--- src/rtl/pc_sequencer.sv ---
// pc_sequencer: owns the program counter and issues one instruction-memory
// fetch at a time over a req/ack handshake. Taken branches redirect the PC
// and raise a one-cycle flush; stall holds off new requests and halt parks
// the sequencer once the outstanding request has completed.
module pc_sequencer #(
  parameter int              PC_W        = 32,
  parameter logic [PC_W-1:0] RESET_PC    = {PC_W{1'b0}},
  parameter int              INSTR_BYTES = 4
) (
  input  logic            clk,
  input  logic            rst,
  input  logic            branch_taken,
  input  logic [PC_W-1:0] branch_target,
  input  logic            stall,
  input  logic            halt,
  output logic            imem_req,
  output logic [PC_W-1:0] imem_addr,
  input  logic            imem_ack,
  output logic            fetch_valid,
  output logic [PC_W-1:0] fetch_pc,
  output logic            flush,
  output logic            halted
);

  typedef enum logic [1:0] {
    IDLE   = 2'd0,
    ISSUE  = 2'd1,
    WAIT   = 2'd2,
    HALTED = 2'd3
  } state_t;

  localparam logic [PC_W-1:0] PC_INC     = PC_W'(INSTR_BYTES);
  localparam logic [PC_W-1:0] ALIGN_MASK = ~(PC_INC - {{(PC_W-1){1'b0}}, 1'b1});

  // Branch targets are forced onto an instruction boundary before use.
  function automatic logic [PC_W-1:0] align_pc(input logic [PC_W-1:0] addr);
    return addr & ALIGN_MASK;
  endfunction

  state_t          state_r, state_s;
  logic [PC_W-1:0] pc_r, pc_s;
  logic            redir_pend_r, redir_pend_s;
  logic [PC_W-1:0] redir_pc_r, redir_pc_s;
  logic            fetch_valid_r, fetch_valid_s;
  logic [PC_W-1:0] fetch_pc_r, fetch_pc_s;
  logic            flush_r, flush_s;
  logic            imem_req_r;
  logic [PC_W-1:0] imem_addr_r;
  logic            halted_r;
  logic [PC_W-1:0] target_s;

  assign target_s    = align_pc(branch_target);
  assign imem_req    = imem_req_r;
  assign imem_addr   = imem_addr_r;
  assign fetch_valid = fetch_valid_r;
  assign fetch_pc    = fetch_pc_r;
  assign flush       = flush_r;
  assign halted      = halted_r;

  // Next-state, next-PC and pulse outputs; everything defaults to "hold".
  always_comb begin
    state_s       = state_r;
    pc_s          = pc_r;
    redir_pend_s  = redir_pend_r;
    redir_pc_s    = redir_pc_r;
    fetch_valid_s = 1'b0;
    fetch_pc_s    = fetch_pc_r;
    flush_s       = 1'b0;
    case (state_r)
      IDLE, WAIT: begin
        // No request in flight, so a redirect lands in the PC directly.
        if (branch_taken) begin
          pc_s    = target_s;
          flush_s = 1'b1;
        end else begin
          pc_s    = pc_r;
        end
        if (halt) begin
          state_s = HALTED;
        end else if (stall) begin
          state_s = WAIT;
        end else begin
          state_s = ISSUE;
        end
      end
      ISSUE: begin
        if (imem_ack) begin
          // A fresh redirect beats an older pending one; either discards the fetch.
          if (branch_taken) begin
            pc_s         = target_s;
            flush_s      = 1'b1;
            redir_pend_s = 1'b0;
          end else if (redir_pend_r) begin
            pc_s         = redir_pc_r;
            redir_pend_s = 1'b0;
          end else begin
            fetch_valid_s = 1'b1;
            fetch_pc_s    = pc_r;
            pc_s          = pc_r + PC_INC;
          end
          if (halt) begin
            state_s = HALTED;
          end else if (stall) begin
            state_s = WAIT;
          end else begin
            state_s = ISSUE;
          end
        end else begin
          // Request must stay stable, so remember the redirect until ack.
          if (branch_taken) begin
            redir_pend_s = 1'b1;
            redir_pc_s   = target_s;
            flush_s      = 1'b1;
          end else begin
            redir_pend_s = redir_pend_r;
          end
          state_s = ISSUE;
        end
      end
      HALTED: begin
        state_s = HALTED;
      end
      default: begin
        state_s = IDLE;
      end
    endcase
  end

  // State, PC and registered outputs; reset overrides every input.
  always_ff @(posedge clk) begin
    if (rst) begin
      state_r       <= IDLE;
      pc_r          <= RESET_PC;
      redir_pend_r  <= 1'b0;
      redir_pc_r    <= {PC_W{1'b0}};
      fetch_valid_r <= 1'b0;
      fetch_pc_r    <= {PC_W{1'b0}};
      flush_r       <= 1'b0;
      imem_req_r    <= 1'b0;
      imem_addr_r   <= RESET_PC;
      halted_r      <= 1'b0;
    end else begin
      state_r       <= state_s;
      pc_r          <= pc_s;
      redir_pend_r  <= redir_pend_s;
      redir_pc_r    <= redir_pc_s;
      fetch_valid_r <= fetch_valid_s;
      fetch_pc_r    <= fetch_pc_s;
      flush_r       <= flush_s;
      imem_req_r    <= (state_s == ISSUE);
      imem_addr_r   <= pc_s;
      halted_r      <= (state_s == HALTED);
    end
  end

endmodule

--- config.mk ---
export PLATFORM = asap7
export DESIGN_NAME = pc_sequencer
export DESIGN_NICKNAME = d
export VERILOG_FILES = /design/src/rtl/pc_sequencer.sv
export SDC_FILE = /design/constraint.sdc
export NUM_CORES = 1
export LEC_CHECK = 0
export ABC_AREA = 1
export ABC_CLOCK_PERIOD_IN_PS = 350
export BUFFER_PORTS_ARGS = -buffer_cell BUFx3_ASAP7_75t_R
export CAP_MARGIN = 0
export CORE_ASPECT_RATIO = 0.5
export CORE_MARGIN = 2.5
export CORE_UTILIZATION = 50
export CORNER = TC
export DETAILED_ROUTE_END_ITERATION = 10
export PLACE_DENSITY = 0.83
export REMOVE_ABC_BUFFERS = 1
export SYNTH_ARGS = -nofsm -noshare
export SYNTH_HDL_FRONTEND = slang
export SYNTH_SLANG_ARGS = --single-unit
--- constraint.sdc ---
# times in ps, capacitances in fF
create_clock -name clk -period 350 [get_ports clk]
set_clock_uncertainty 5 [all_clocks]
set_input_delay 35 -clock clk [delete_from_list [all_inputs] [get_ports clk]]
set_output_delay 35 -clock clk [all_outputs]
set_load 0.5 [all_outputs]
--- asap7_excerpts/config.mk ---
# Excerpt of asap7/config.mk
# The design's config.mk overrides what is set with ?=.
export DONT_USE_CELLS          = *x1p*_ASAP7* *xp*_ASAP7*
export DONT_USE_CELLS          += SDF* ICG*
export IO_PLACER_H             ?= M4
export IO_PLACER_V             ?= M5
export PLACE_DENSITY ?= 0.60
export MIN_ROUTING_LAYER       ?= M2
export MIN_CLK_ROUTING_LAYER   ?= M4
export MAX_ROUTING_LAYER       ?= M7
--- asap7_excerpts/tech.lef ---
# Excerpt of asap7/lef/asap7_tech_1x_201209.lef
LAYER M2
  TYPE ROUTING ;
  DIRECTION HORIZONTAL ;
  WIDTH 0.018 ;
  PITCH 0.045 0.036 ;
END M2
LAYER M3
  TYPE ROUTING ;
  DIRECTION VERTICAL ;
  PITCH 0.036 ;
  WIDTH 0.018 ;
END M3
LAYER M4
  TYPE ROUTING ;
  DIRECTION HORIZONTAL ;
  PITCH 0.048 ;
  WIDTH 0.024 ;
END M4
LAYER M5
  TYPE ROUTING ;
  DIRECTION VERTICAL ;
  PITCH 0.048 ;
  WIDTH 0.024 ;
END M5
LAYER M6
  TYPE ROUTING ;
  DIRECTION HORIZONTAL ;
  PITCH 0.064 ;
  WIDTH 0.032 ;
END M6
LAYER M7
  TYPE ROUTING ;
  DIRECTION VERTICAL ;
  PITCH 0.064 ;
  WIDTH 0.032 ;
  TYPE ROUTING ;
  DIRECTION VERTICAL ;
END M7
# Excerpt of asap7/lef/asap7sc7p5t_28_R_1x_220121a.lef
SITE asap7sc7p5t
  CLASS CORE ;
  SIZE 0.054 BY 0.270 ;
END asap7sc7p5t
--- asap7_excerpts/setRC.tcl ---
# Excerpt of asap7/setRC.tcl
# kohm/um and fF/um, for estimates until the routed wires are extracted.
set_layer_rc -layer M2 -resistance 4.62311E-02 -capacitance 1.84542E-01
set_layer_rc -layer M3 -resistance 3.63251E-02 -capacitance 1.53955E-01
set_layer_rc -layer M4 -resistance 2.03083E-02 -capacitance 1.89434E-01
set_layer_rc -layer M5 -resistance 1.93005E-02 -capacitance 1.71593E-01
set_layer_rc -layer M6 -resistance 1.18619E-02 -capacitance 1.76146E-01
set_layer_rc -layer M7 -resistance 1.25311E-02 -capacitance 1.47030E-01
set_wire_rc -signal -resistance 3.23151E-02 -capacitance 1.73323E-01
set_wire_rc -clock -resistance 5.13971E-02 -capacitance 1.44549E-01
--- asap7_excerpts/cells.lib ---
/* An excerpt, not the whole library; the values are those that the flow read. Cells: for some kinds
   of gate, the type with the most total area after synthesis of run 1. It also covers part of the
   worst setup path after layout of run 1. Delay tables are given for some arcs of that path, cut to
   the rows and columns near its slews and loads. All files have the units and conditions of the
   first. Everything else is left out. */
/* asap7/lib/NLDM/asap7sc7p5t_AO_RVT_TT_nldm_211120.lib.gz */
library (asap7sc7p5t_AO_RVT_TT_nldm_211120) {
  delay_model : table_lookup;
  capacitive_load_unit (1,ff);
  leakage_power_unit : "1pW";
  time_unit : "1ps";
  voltage_unit : "1V";
  input_threshold_pct_fall : 50;
  input_threshold_pct_rise : 50;
  nom_temperature : 25;
  nom_voltage : 0.7;
  output_threshold_pct_fall : 50;
  output_threshold_pct_rise : 50;
  slew_lower_threshold_pct_fall : 10;
  slew_lower_threshold_pct_rise : 10;
  slew_upper_threshold_pct_fall : 90;
  slew_upper_threshold_pct_rise : 90;
  operating_conditions (PVT_0P7V_25C) {
    process : 1;
    temperature : 25;
    voltage : 0.7;
  }
  cell (AOI21x1_ASAP7_75t_R) {
    area : 0.11664;
    leakage_power () {
      value : 126.959;
    }
    pin (Y) {
      direction : output;
      function : "(!A1 * !B) + (!A2 * !B)";
    }
    pin (A1) {
      direction : input;
      capacitance : 1.11252;
    }
    pin (A2) {
      direction : input;
      capacitance : 0.963289;
    }
    pin (B) {
      direction : input;
      capacitance : 1.13437;
    }
  }
}
/* asap7/lib/NLDM/asap7sc7p5t_INVBUF_RVT_TT_nldm_220122.lib.gz */
library (asap7sc7p5t_INVBUF_RVT_TT_nldm_211120) {
  lu_table_template (delay_template_7x7_x1) {
    variable_1 : input_net_transition;
    variable_2 : total_output_net_capacitance;
  }
  cell (BUFx3_ASAP7_75t_R) {
    area : 0.08748;
    pin (Y) {
      direction : output;
      function : "A";
      timing () {
        related_pin : "A";
        timing_sense : positive_unate;
        timing_type : combinational;
        cell_fall (delay_template_7x7_x1) {
          index_1 ("10, 20, 40");
          index_2 ("11.52, 23.04");
          values ( \
            "30.9962, 43.6936", \
            "34.4761, 47.1618", \
            "41.1153, 53.6814" \
          );
        }
      }
    }
    pin (A) {
      direction : input;
      capacitance : 0.62959;
    }
  }
  cell (INVx1_ASAP7_75t_R) {
    area : 0.04374;
    leakage_power () {
      value : 51.1588;
    }
    pin (Y) {
      direction : output;
      function : "!A";
      timing () {
        related_pin : "A";
        timing_sense : negative_unate;
        timing_type : combinational;
        cell_fall (delay_template_7x7_x1) {
          index_1 ("40, 80");
          index_2 ("0.72, 1.44");
          values ( \
            "13.269, 17.8226", \
            "17.3575, 23.7179" \
          );
        }
      }
    }
    pin (A) {
      direction : input;
      capacitance : 0.619928;
    }
  }
}
/* asap7/lib/NLDM/asap7sc7p5t_OA_RVT_TT_nldm_211120.lib.gz */
library (asap7sc7p5t_OA_RVT_TT_nldm_211120) {
  lu_table_template (delay_template_7x7_x1) {
    variable_1 : input_net_transition;
    variable_2 : total_output_net_capacitance;
  }
  cell (OA21x2_ASAP7_75t_R) {
    area : 0.10206;
    leakage_power () {
      value : 177.822;
    }
    pin (Y) {
      direction : output;
      function : "(A1 * B) + (A2 * B)";
      timing () {
        related_pin : "A2";
        timing_sense : positive_unate;
        timing_type : combinational;
        cell_fall (delay_template_7x7_x1) {
          index_1 ("40, 80, 160");
          index_2 ("1.44, 2.88, 5.76");
          values ( \
            "34.282, 37.7652, 43.53", \
            "42.9291, 46.6267, 52.5942", \
            "55.0393, 59.0121, 65.3016" \
          );
        }
      }
    }
    pin (A1) {
      direction : input;
      capacitance : 0.554684;
    }
    pin (A2) {
      direction : input;
      capacitance : 0.584891;
    }
    pin (B) {
      direction : input;
      capacitance : 0.572654;
    }
  }
}
/* asap7/lib/NLDM/asap7sc7p5t_SEQ_RVT_TT_nldm_220123.lib */
library (asap7sc7p5t_SEQ_RVT_TT_nldm_220123) {
  lu_table_template (delay_template_7x7) {
    variable_1 : input_net_transition;
    variable_2 : total_output_net_capacitance;
  }
  cell (DFFHQNx1_ASAP7_75t_R) {
    area : 0.2916;
    leakage_power () {
      value : 229.737;
    }
    pin (QN) {
      direction : output;
      function : "IQN";
      timing () {
        related_pin : "CLK";
        timing_sense : non_unate;
        timing_type : rising_edge;
        cell_fall (delay_template_7x7) {
          index_1 ("20, 40, 80");
          index_2 ("2.88, 5.76");
          values ( \
            "63.9543, 76.3841", \
            "69.5821, 82.014", \
            "77.3232, 89.7627" \
          );
        }
      }
    }
    pin (CLK) {
      direction : input;
      capacitance : 0.474736;
    }
    pin (D) {
      direction : input;
      capacitance : 0.558822;
    }
    ff (IQN,IQNN) {
      clocked_on : "CLK";
      next_state : "!D";
    }
  }
}
/* asap7/lib/NLDM/asap7sc7p5t_SIMPLE_RVT_TT_nldm_211120.lib.gz */
library (asap7sc7p5t_SIMPLE_RVT_TT_nldm_211120) {
  lu_table_template (delay_template_7x7_x1) {
    variable_1 : input_net_transition;
    variable_2 : total_output_net_capacitance;
  }
  cell (AND3x1_ASAP7_75t_R) {
    area : 0.08748;
    pin (Y) {
      direction : output;
      function : "(A * B * C)";
      timing () {
        related_pin : "A";
        timing_sense : positive_unate;
        timing_type : combinational;
        cell_rise (delay_template_7x7_x1) {
          index_1 ("10, 20, 40, 80");
          index_2 ("0.72, 1.44, 2.88");
          values ( \
            "23.199, 27.0287, 33.423", \
            "26.0651, 29.7847, 36.242", \
            "30.938, 34.7693, 41.3084", \
            "37.527, 41.366, 47.9587" \
          );
        }
      }
    }
    pin (A) {
      direction : input;
      capacitance : 0.589755;
    }
    pin (B) {
      direction : input;
      capacitance : 0.553015;
    }
    pin (C) {
      direction : input;
      capacitance : 0.55229;
    }
  }
  cell (NOR2x1_ASAP7_75t_R) {
    area : 0.08748;
    leakage_power () {
      value : 82.0628;
    }
    pin (Y) {
      direction : output;
      function : "(!A * !B)";
    }
    pin (A) {
      direction : input;
      capacitance : 1.00136;
    }
    pin (B) {
      direction : input;
      capacitance : 1.01718;
    }
  }
}
# --- Word-level counts from Yosys, hierarchy flattened ---
# Index checks and enable logic that the tools add are counted.
classes:
  addsub: 1
  n_eq_ne: 7
  mux: 13
  bitwise_logic: 5
  n_reduce_logical: 11
ops:
  columns: ["op", "n"]
  rows:
  - ["$mux 32", 4]
  - ["$pmux 32 s2", 1]
  - ["$add 32x3->32 const B", 1]
  - ["$eq 2x2->1 const B", 3]
  - ["$mux 2", 3]
  - ["$pmux 2 s3", 1]
  - ["$reduce_and 3->1", 2]
  - ["$not 1->1", 5]
  - ["$eq 2x1->1 const B", 2]
  - ["$mux 1", 4]
  - ["$ne 2x2->1 const B", 2]
  - ["$reduce_and 4->1", 1]
  - ["$reduce_bool 2->1", 2]
  - ["$reduce_or 2->1", 2]
  - ["$reduce_or 4->1", 1]
  - ["$reduce_or 3->1", 1]
  - ["$logic_not 2->1", 1]
  - ["$reduce_and 2->1", 1]
totals:
  ff_bits: 101
  inputBits: 38
  output_inout_bits: 68
  elab_cells: 46

# --- Depth between registers and ports, before layout ---
# Gate-level depths: netlist of run 1.
depth:
  word_depth: 5
  ltp_mapped: 10
  ltp_nobuf: 10

# --- Worst setup path before layout of run 1 ---
# Ideal clock, no wire load.
synth_timing:
  kind: "register to register"
  start: "reg, netlist name imem_addr[2]"
  end: "reg imem_addr_r[14], in the netlist imem_addr[14]"
  setup_time_ps: 20.6
  arrival_ps: 233.2
  required_time_ps: 324.4
  setup_slack_ps: 91.1
  path_stages_with_launch: 8
  n_path_buf: 0
  synth_period_minus_slack_ps: 258.9
  path_cell_list: "DFFHQNx1 -> NOR2x2 -> NAND2x2 -> NOR2x2 -> AND2x2 -> XOR2x2 -> AO21x1 -> AOI21x1"
synth_rtl:
  columns: ["element", "line_no", "rtl"]
  rows:
  - ["end signal, assigned", "151", "imem_addr_r <= pc_s;"]
  - ["end, declared", "48", "logic [PC_W-1:0] imem_addr_r;"]

# --- Final worst setup path of run 1 ---
layout_timing:
  start: "reg state_r[0]"
  end: "reg fetch_pc_r[17], in the netlist fetch_pc[17]"
layout_between:
  elab_chain_cells: 2
layout_rtl:
  columns: ["element", "line_no", "rtl"]
  rows:
  - ["start, declared", "40", "state_t state_r, state_s;"]
  - ["start signal, assigned", "143", "state_r <= state_s;"]
  - ["$eq 2x1->1", "69", "case (state_r)"]
  - ["$reduce_and 4->1 (no line)", null, null]
  - ["end signal, assigned", "137", "fetch_pc_r <= {PC_W{1'b0}};"]
  - ["end signal, assigned", "148", "fetch_pc_r <= fetch_pc_s;"]
  - ["end, declared", "45", "logic [PC_W-1:0] fetch_pc_r, fetch_pc_s;"]
# No other way between the ends.
# A chain may end at the register's enable or synchronous reset.

# --- Use of the excerpt's cells after synthesis of run 1 ---
synth_cells_by_type:
  columns: ["cell_type", "n", "total_area_um2"]
  rows:
  - ["DFFHQNx1", 97, 28.285]
  - ["OA21x2", 141, 14.390]
  - ["AOI21x1", 51, 5.949]
  - ["NOR2x1", 53, 4.636]
  - ["INVx1", 96, 4.199]
  - ["BUFx3", 8, 0.700]
  - ["AND3x1", 6, 0.525]
  - ["types not in the excerpt (25)", 221, 21.899]
  - ["total", 673, 80.584]

# --- Worst setup path after layout of run 1, arc by arc ---
# Extracted parasitics: loads include the wires, and delays are computed at the effective capacitance, not at the whole load.
layout_path_start:
  kind: "register to register"
  launch_clock_arrival_ps: 68.5
layout_path_arcs:
  columns: ["cell_type", "pins", "edges", "wire_delay_in_ps", "in_slew_ps", "load_cap_fF", "cell_delay_ps"]
  rows:
  - ["DFFHQNx1", "CLK to QN", "rise to fall", 0.0, 32.1, 4.12, 72.6]
  - ["INVx1", "A to Y", "fall to rise", 0.1, 44.5, 1.33, 20.7]
  - ["AND3x1", "A to Y", "rise to rise", 0.1, 23.4, 1.73, 31.9]
  - ["AND3x1", "A to Y", "rise to rise", 0.1, 22.2, 1.23, 29.2]
  - ["BUFx6f", "A to Y", "rise to rise", 0.0, 17.4, 25.85, 31.7]
  - ["INVx1", "A to Y", "rise to fall", 5.8, 49.3, 1.41, 18.9]
  - ["BUFx3", "A to Y", "fall to fall", 0.1, 21.0, 13.89, 34.4]
  - ["OA21x2", "A2 to Y", "fall to fall", 5.7, 43.1, 0.64, 33.0]
layout_capture:
  arrival_ps: 352.8
  required_time_ps: 411.3
  setup_slack_ps: 58.4

==> run metrics, run 1 <==
status=finished, final reports clean; CP Launch Type=flop; # diodes=0; setup ws final=58.4 ps; Synth area leaders=DFFHQNx1, OA21x2, AOI21x1; adder-cell share of the synthesized area=0; Routability Congestion=0.565; CTS tree=done; Post-CTS Setup Inserts=0; Detail Placement HPWL=1390 µm; Yosys reg bits=97; core box area=154 µm²; Worst-Skew Late Latency=69 ps; fill count=787; Worst slew margin=0.534; via count=6189; Slew Limit Fails=0; H-tree lvl count=3; Ports=106; LEAKAGE=91.2 nW; Final Setup Violations=0; initial detailed-routing violation count=82; XOR/XNOR Fraction of Synth Area=0.0259; port bufs=99; Synth cell types=32; clock buffer count from CTS=9; Synth Cell Area=80.6 µm²; multi-input logic area=44.2 µm²; post_cts resized=0; number of max-cap violations=0; Synth area leader=DFFHQNx1; Peak Freq=3430 MHz; WP data required=411 ps; post-DR vias/cell=7.02; share of cells above drive strength 1=0.472; Hold Fails Final Rpt=0; Post-Synthesis Cells=673; Synth Warn #=1; Sink Count=97; Seq/Total Area, Yosys=0.351; Post-Layout Cell Count=881; deepest clock path buffer count=2; DR WL/cell=2.13 µm; CP max FO=32; CP Class=flop to flop; Die Height=14.0 µm; Crit path arrival time=353 ps; routed wl M4=190 µm; gr usage total=0.0693; Worst setup EP type=flop; clk root buf=BUFx4; Synth top area share=0.351; Clk pin slew, worst setup/hold paths=32 ps; M3 WL=869 µm; Tcrit/Tclk final=0.833; grt total ovfl=0; wl on M2=726 µm; Register Area=28.3 µm²; largest family of logic cells by synthesized area=compound AO/OA/AOI/OAI gates; first-pass GRT wire length=2910 µm; Routed WL=1880 µm; die footprint=321 µm²; fin nets=850; Compound-Gate Fraction of Synth Area=0.353; DRT Pass-1 Iters=4; setup tns final=0 ps; Starting Density=0.522; Worst Max-Slew Pin Slew=149 ps; width of the die=23.0 µm; ANT nets after route=0; largest net degree at the start of global routing=47; synthesized area per cell=0.120 µm²; RSZ-0062 raised after global routing=no; CTS hold repair buffers=55; Max VDD drop=0.00232 V; Layout area overhead=18.2%; P per Cell Area=8030 mW/mm²; crit path time final=292 ps; # rows=32; number of global-route vias before repair=5759; dpl cells=810; pre-CTS setup slack=67.0 ps; DRC errors left=0; hold crit path type=input port to flop; post-synthesis simple-gate area fraction=0.169
-- per-layer routing --
metal,track usage,part of all wire,up-vias
M1,-,-,2454
M2,0.156,0.39,3262
M3,0.136,0.46,387
M4,0.0211,0.10,86
M5,0.0220,0.047,0
M6,0,0,0
M7,0,0,-
-- final cells by class --
type                    instances  area share
clock buffers                  10      0.0142
clock inverters                 6     0.00811
inverters                      99      0.0462
multi-input cells             433       0.464
flip-flops and latches         97       0.297
well taps                      64      0.0196
tie cells                       4     0.00184
repair buffers                168       0.149
-- synthesized netlist by cell type, drive strengths merged --
cell type / n
AND2: 22
AND3: 7
AO21: 50
AO22: 1
AOI21: 51
BUF: 43
DFFHQN: 97
INV: 99
NAND2: 52
NAND3: 3
NOR2: 56
NOR3: 2
OA21: 141
OA211: 11
OAI21: 20
OR2: 1
OR3: 3
TIELO: 1
XOR2: 13
-- state kept, by name (all words and copies together), names as in the netlist --
| name | flops |
|---|---|
| redir_pend_r | 1 |
| halted | 1 |
| fetch_valid | 1 |
| state_r | 2 |
| imem_addr | 30 |
| redir_pc_r | 30 |
| flush | 1 |
| imem_req | 1 |
| fetch_pc | 30 |
-- logic make-up (layout without fill, tap and decap cells) --
family / Yosys count / count (layout)
compound gates: 274 / 274
flops: 97 / 97
xor+xnor: 13 / 13
other cells: 1 / 4
simple gates: 146 / 146
buf+inv: 142 / 283
-- final timing paths --
path	end	startpoint	depth (start not counted)	slack, ps
max	fetch_pc[17]	state_r[0]	7	58
max reg2reg	fetch_pc[17]	state_r[0]	7	58
min reg2reg	redir_pc_r[9]	redir_pc_r[9]	1	47
min	imem_addr[28]	branch_target[28]	4	2
-- worst max-delay path, cell delays in order (launching register included) --
cell      delay, ps
DFFHQNx1         73
INVx1            21
AND3x1           32
AND3x1           29
BUFx6f           32
INVx1            19
BUFx3            34
OA21x2           33
-- placed cells by master, fill, tap and decap left out, drive strengths merged --
| master | n |
|---|---|
| CKINVDC | 1 |
| TIELO | 4 |
| BUF | 178 |
| AND3 | 7 |
| AOI21 | 51 |
| NOR3 | 2 |
| OA21 | 141 |
| NOR2 | 56 |
| DFFHQN | 97 |
| NAND2 | 52 |
| AO22 | 1 |
| OA211 | 11 |
| AO21 | 50 |
| NAND3 | 3 |
| OR2 | 1 |
| AND2 | 22 |
| OAI21 | 20 |
| OR3 | 3 |
| XOR2 | 13 |
| INV | 104 |
-- metrics by stage --
step                hold slack [ps]  power [mW]  instance area [µm²]  utilization
floorplan                      24.7       0.506                 77.0            -
global placement               46.7       0.557                 89.1        0.577
detailed placement             47.5       0.559                 89.1        0.577
CTS                           0.118       0.765                 95.2        0.617
global route                  0.110       0.786                 95.2        0.617
finish                         1.65       0.764                 95.2        0.617
-- report_power, final --
part           internal [mW]  switching (mW)
Combinational         0.0947          0.0862
Clock                 0.0848           0.124
Sequential             0.354          0.0203
Total                  0.534           0.231
(Power assumes the default switching activity.)
==> run 2: changes to the inputs <==
- ABC_CLOCK_PERIOD_IN_PS: 350 -> 263
- PLACE_DENSITY: 0.83 -> 0.86
- clock period: 350 -> 263 ps (I/O delays scaled with it)
==> run 2 against run 1 <==
Compared with the run above:
- sequential power up 32%
- die area unchanged
- largest power group unchanged
- core utilization up 2.8 points
- final area up 4.5%
- fmax increased by 13%
- via count increased by 4.8%
- first-iteration DRC count is 15% higher
- clock-buffer cell count is 5 higher
- critical path depth is 1 higher
- routed wire length increased by 5.2%
==> run metrics, run 2 (synthesis results as in run 1) <==
Detail Placement HPWL=1480 µm (was 1390 µm); Slew Limit Fails=0 (unchanged); clock buffer count from CTS=9 (unchanged); P per Cell Area=10900 mW/mm² (was 8030 mW/mm²); r2r setup slk=5 ps (was 58 ps); Sink Count=97 (unchanged); worst r2r dst=imem_addr[13] (was fetch_pc[17]); Clk pin slew, worst setup/hold paths=29 ps (was 32 ps); fin nets=890 (was 850); WP data required=312 ps (was 411 ps); Net Switching=298 µW (was 231 µW); Hold Path Stages=4 (unchanged); Die Height=14.0 µm (unchanged); H-tree lvl count=3 (unchanged); # rows=32 (unchanged); Int Pwr=791 µW (was 534 µW); post-route cell area=99.6 µm² (was 95.2 µm²); Clk network pwr share=0.304 (was 0.273); Worst setup EP type=flop (unchanged); share of cells above drive strength 1=0.501 (was 0.472); setup tns final=0 ps (unchanged); Sw Ratio=0.273 (was 0.302); Comb pwr share=0.240 (was 0.237); CP max FO=4 (was 32); largest net degree at the start of global routing=38 (was 47); core box area=154 µm² (unchanged); RSZ-0062 raised after global routing=yes (was no); DRT Pass-1 Iters=2 (was 4); initial detailed-routing violation count=94 (was 82); total power=1.09 mW (was 764 µW); share of power burned in registers=0.455 (was 0.490); worst hold slack=3.29 ps (was 1.65 ps); Routability Congestion=0.581 (was 0.565); hold crit path type=input port to flop (unchanged); wl on M2=737 µm (was 726 µm); CP Launch Type=flop (unchanged); CP Class=flop to flop (unchanged); first-pass GRT wire length=3080 µm (was 2910 µm); via count=6487 (was 6189); status=finished, final reports clean (unchanged); Routed WL=1970 µm (was 1880 µm); width of the die=23.0 µm (unchanged); crit path time final=258 ps (was 292 ps); worst r2r src=imem_addr[8] (was state_r[0]); # diodes=0 (unchanged); Worst Hold Endpoint=fetch_pc[21] (was imem_addr[28]); Tcrit/Tclk final=0.983 (was 0.833); ANT nets after route=0 (unchanged); post-DR vias/cell=7.04 (was 7.02); Worst Max-Slew Pin Slew=97.9 ps (was 149 ps); routed wl M4=205 µm (was 190 µm); DRC errors left=0 (unchanged); Layout area overhead=23.6% (was 18.2%); Worst R2R Path Depth=8 (was 7); multi-input logic area=44.4 µm² (was 44.2 µm²); Peak Freq=3870 MHz (was 3430 MHz); min-delay src=rst (was branch_target[28]); Ports=106 (unchanged); Worst-Skew Late Latency=67 ps (was 69 ps); Starting Density=0.522 (unchanged); deepest clock path buffer count=2 (unchanged); area post-placement=91.7 µm² (was 89.1 µm²); Register Area=28.3 µm² (unchanged); most common cell after layout, fill and taps aside=OA21x2 (unchanged); Max VDD drop=0.00315 V (was 0.00232 V); gr usage total=0.0731 (was 0.0693); Crit path arrival time=308 ps (was 353 ps); LEAKAGE=99.1 nW (was 91.2 nW); most frequent cells in the layout=OA21x2, BUFx3, DFFHQNx1 (unchanged); die footprint=321 µm² (unchanged); grt total ovfl=0 (unchanged); crit path launch=imem_addr[8] (was state_r[0]); Hold Fails Final Rpt=0 (unchanged); Worst slew margin=0.694 (was 0.534); Final Setup Violations=0 (unchanged); clk root buf=BUFx4 (unchanged); Core Util, Final=0.645 (was 0.617); port bufs=99 (unchanged); number of max-cap violations=0 (unchanged); fill count=755 (was 787); number of global-route vias before repair=6008 (was 5759); DR WL/cell=2.14 µm (was 2.13 µm); M3 WL=954 µm (was 869 µm); CTS tree=done (unchanged)
run 2: cell types whose count changed in the layout (fill, tap and decap cells not counted), sizes merged:
cell,previous run,this run
INV,104,100
CKINVDC,1,0
BUF,178,223
run 2: power groups by stage:
stage | Clock [mW] | Sequential (mW) | Combinational, mW
floorplan | 0 | 0.516 | 0.157
global placement | 0 | 0.514 | 0.240
detailed placement | 0 | 0.514 | 0.244
CTS | 0.332 | 0.496 | 0.260
global route | 0.345 | 0.498 | 0.275
finish | 0.332 | 0.496 | 0.261
run 2: layout make-up:
type / count / share of cell area
repair buffers: 208 / 0.180
inverters: 99 / 0.0444
flip-flops and latches: 97 / 0.284
well taps: 64 / 0.0187
clock buffers: 15 / 0.0240
multi-input cells: 433 / 0.446
tie cells: 4 / 0.00176
clock inverters: 1 / 0.000732
run 2: critical path: stages (launching register included):
cell	delay, ps
DFFHQNx1	71
NOR2x1	25
NAND2x1	24
NOR2x2	17
NAND2x2	20
BUFx3	21
XOR2x2	27
AOI21x1	12
OA21x2	24
run 2: routing by layer:
layer / up-vias / track usage / part of all wire
M1: 2534 / - / -
M2: 3449 / 0.163 / 0.37
M3: 422 / 0.150 / 0.48
M4: 82 / 0.0213 / 0.10
M5: 0 / 0.0177 / 0.038
M6: 0 / 0 / 0
M7: - / 0 / 0
run 2: timing repair:
item	4_1_cts	5_1_grt
hold buffers	60	6
gates resized for setup	0	5
endpoints found under the setup margin	0	13
endpoints found under the hold margin	65	6
setup buffers	0	3
run 2: how the worst max path moves through the flow:
stage	end	slack (ps)	cells past startpoint
2_1_floorplan	fetch_pc[10]	-227	3
3_3_place_gp	imem_addr[12]	7	7
3_5_place_dp	imem_addr[26]	4	8
4_1_cts	imem_addr[26]	1	8
5_1_grt	imem_addr[14]	-3	7
6_report	imem_addr[13]	5	8
run 2: metrics by stage:
step	worst slack [ps]	std cells
6_report	4.56	921
5_1_grt	-2.90	921
4_1_cts	1.21	912
3_5_place_dp	3.95	836
3_3_place_gp	7.30	836
2_1_floorplan	-227	633
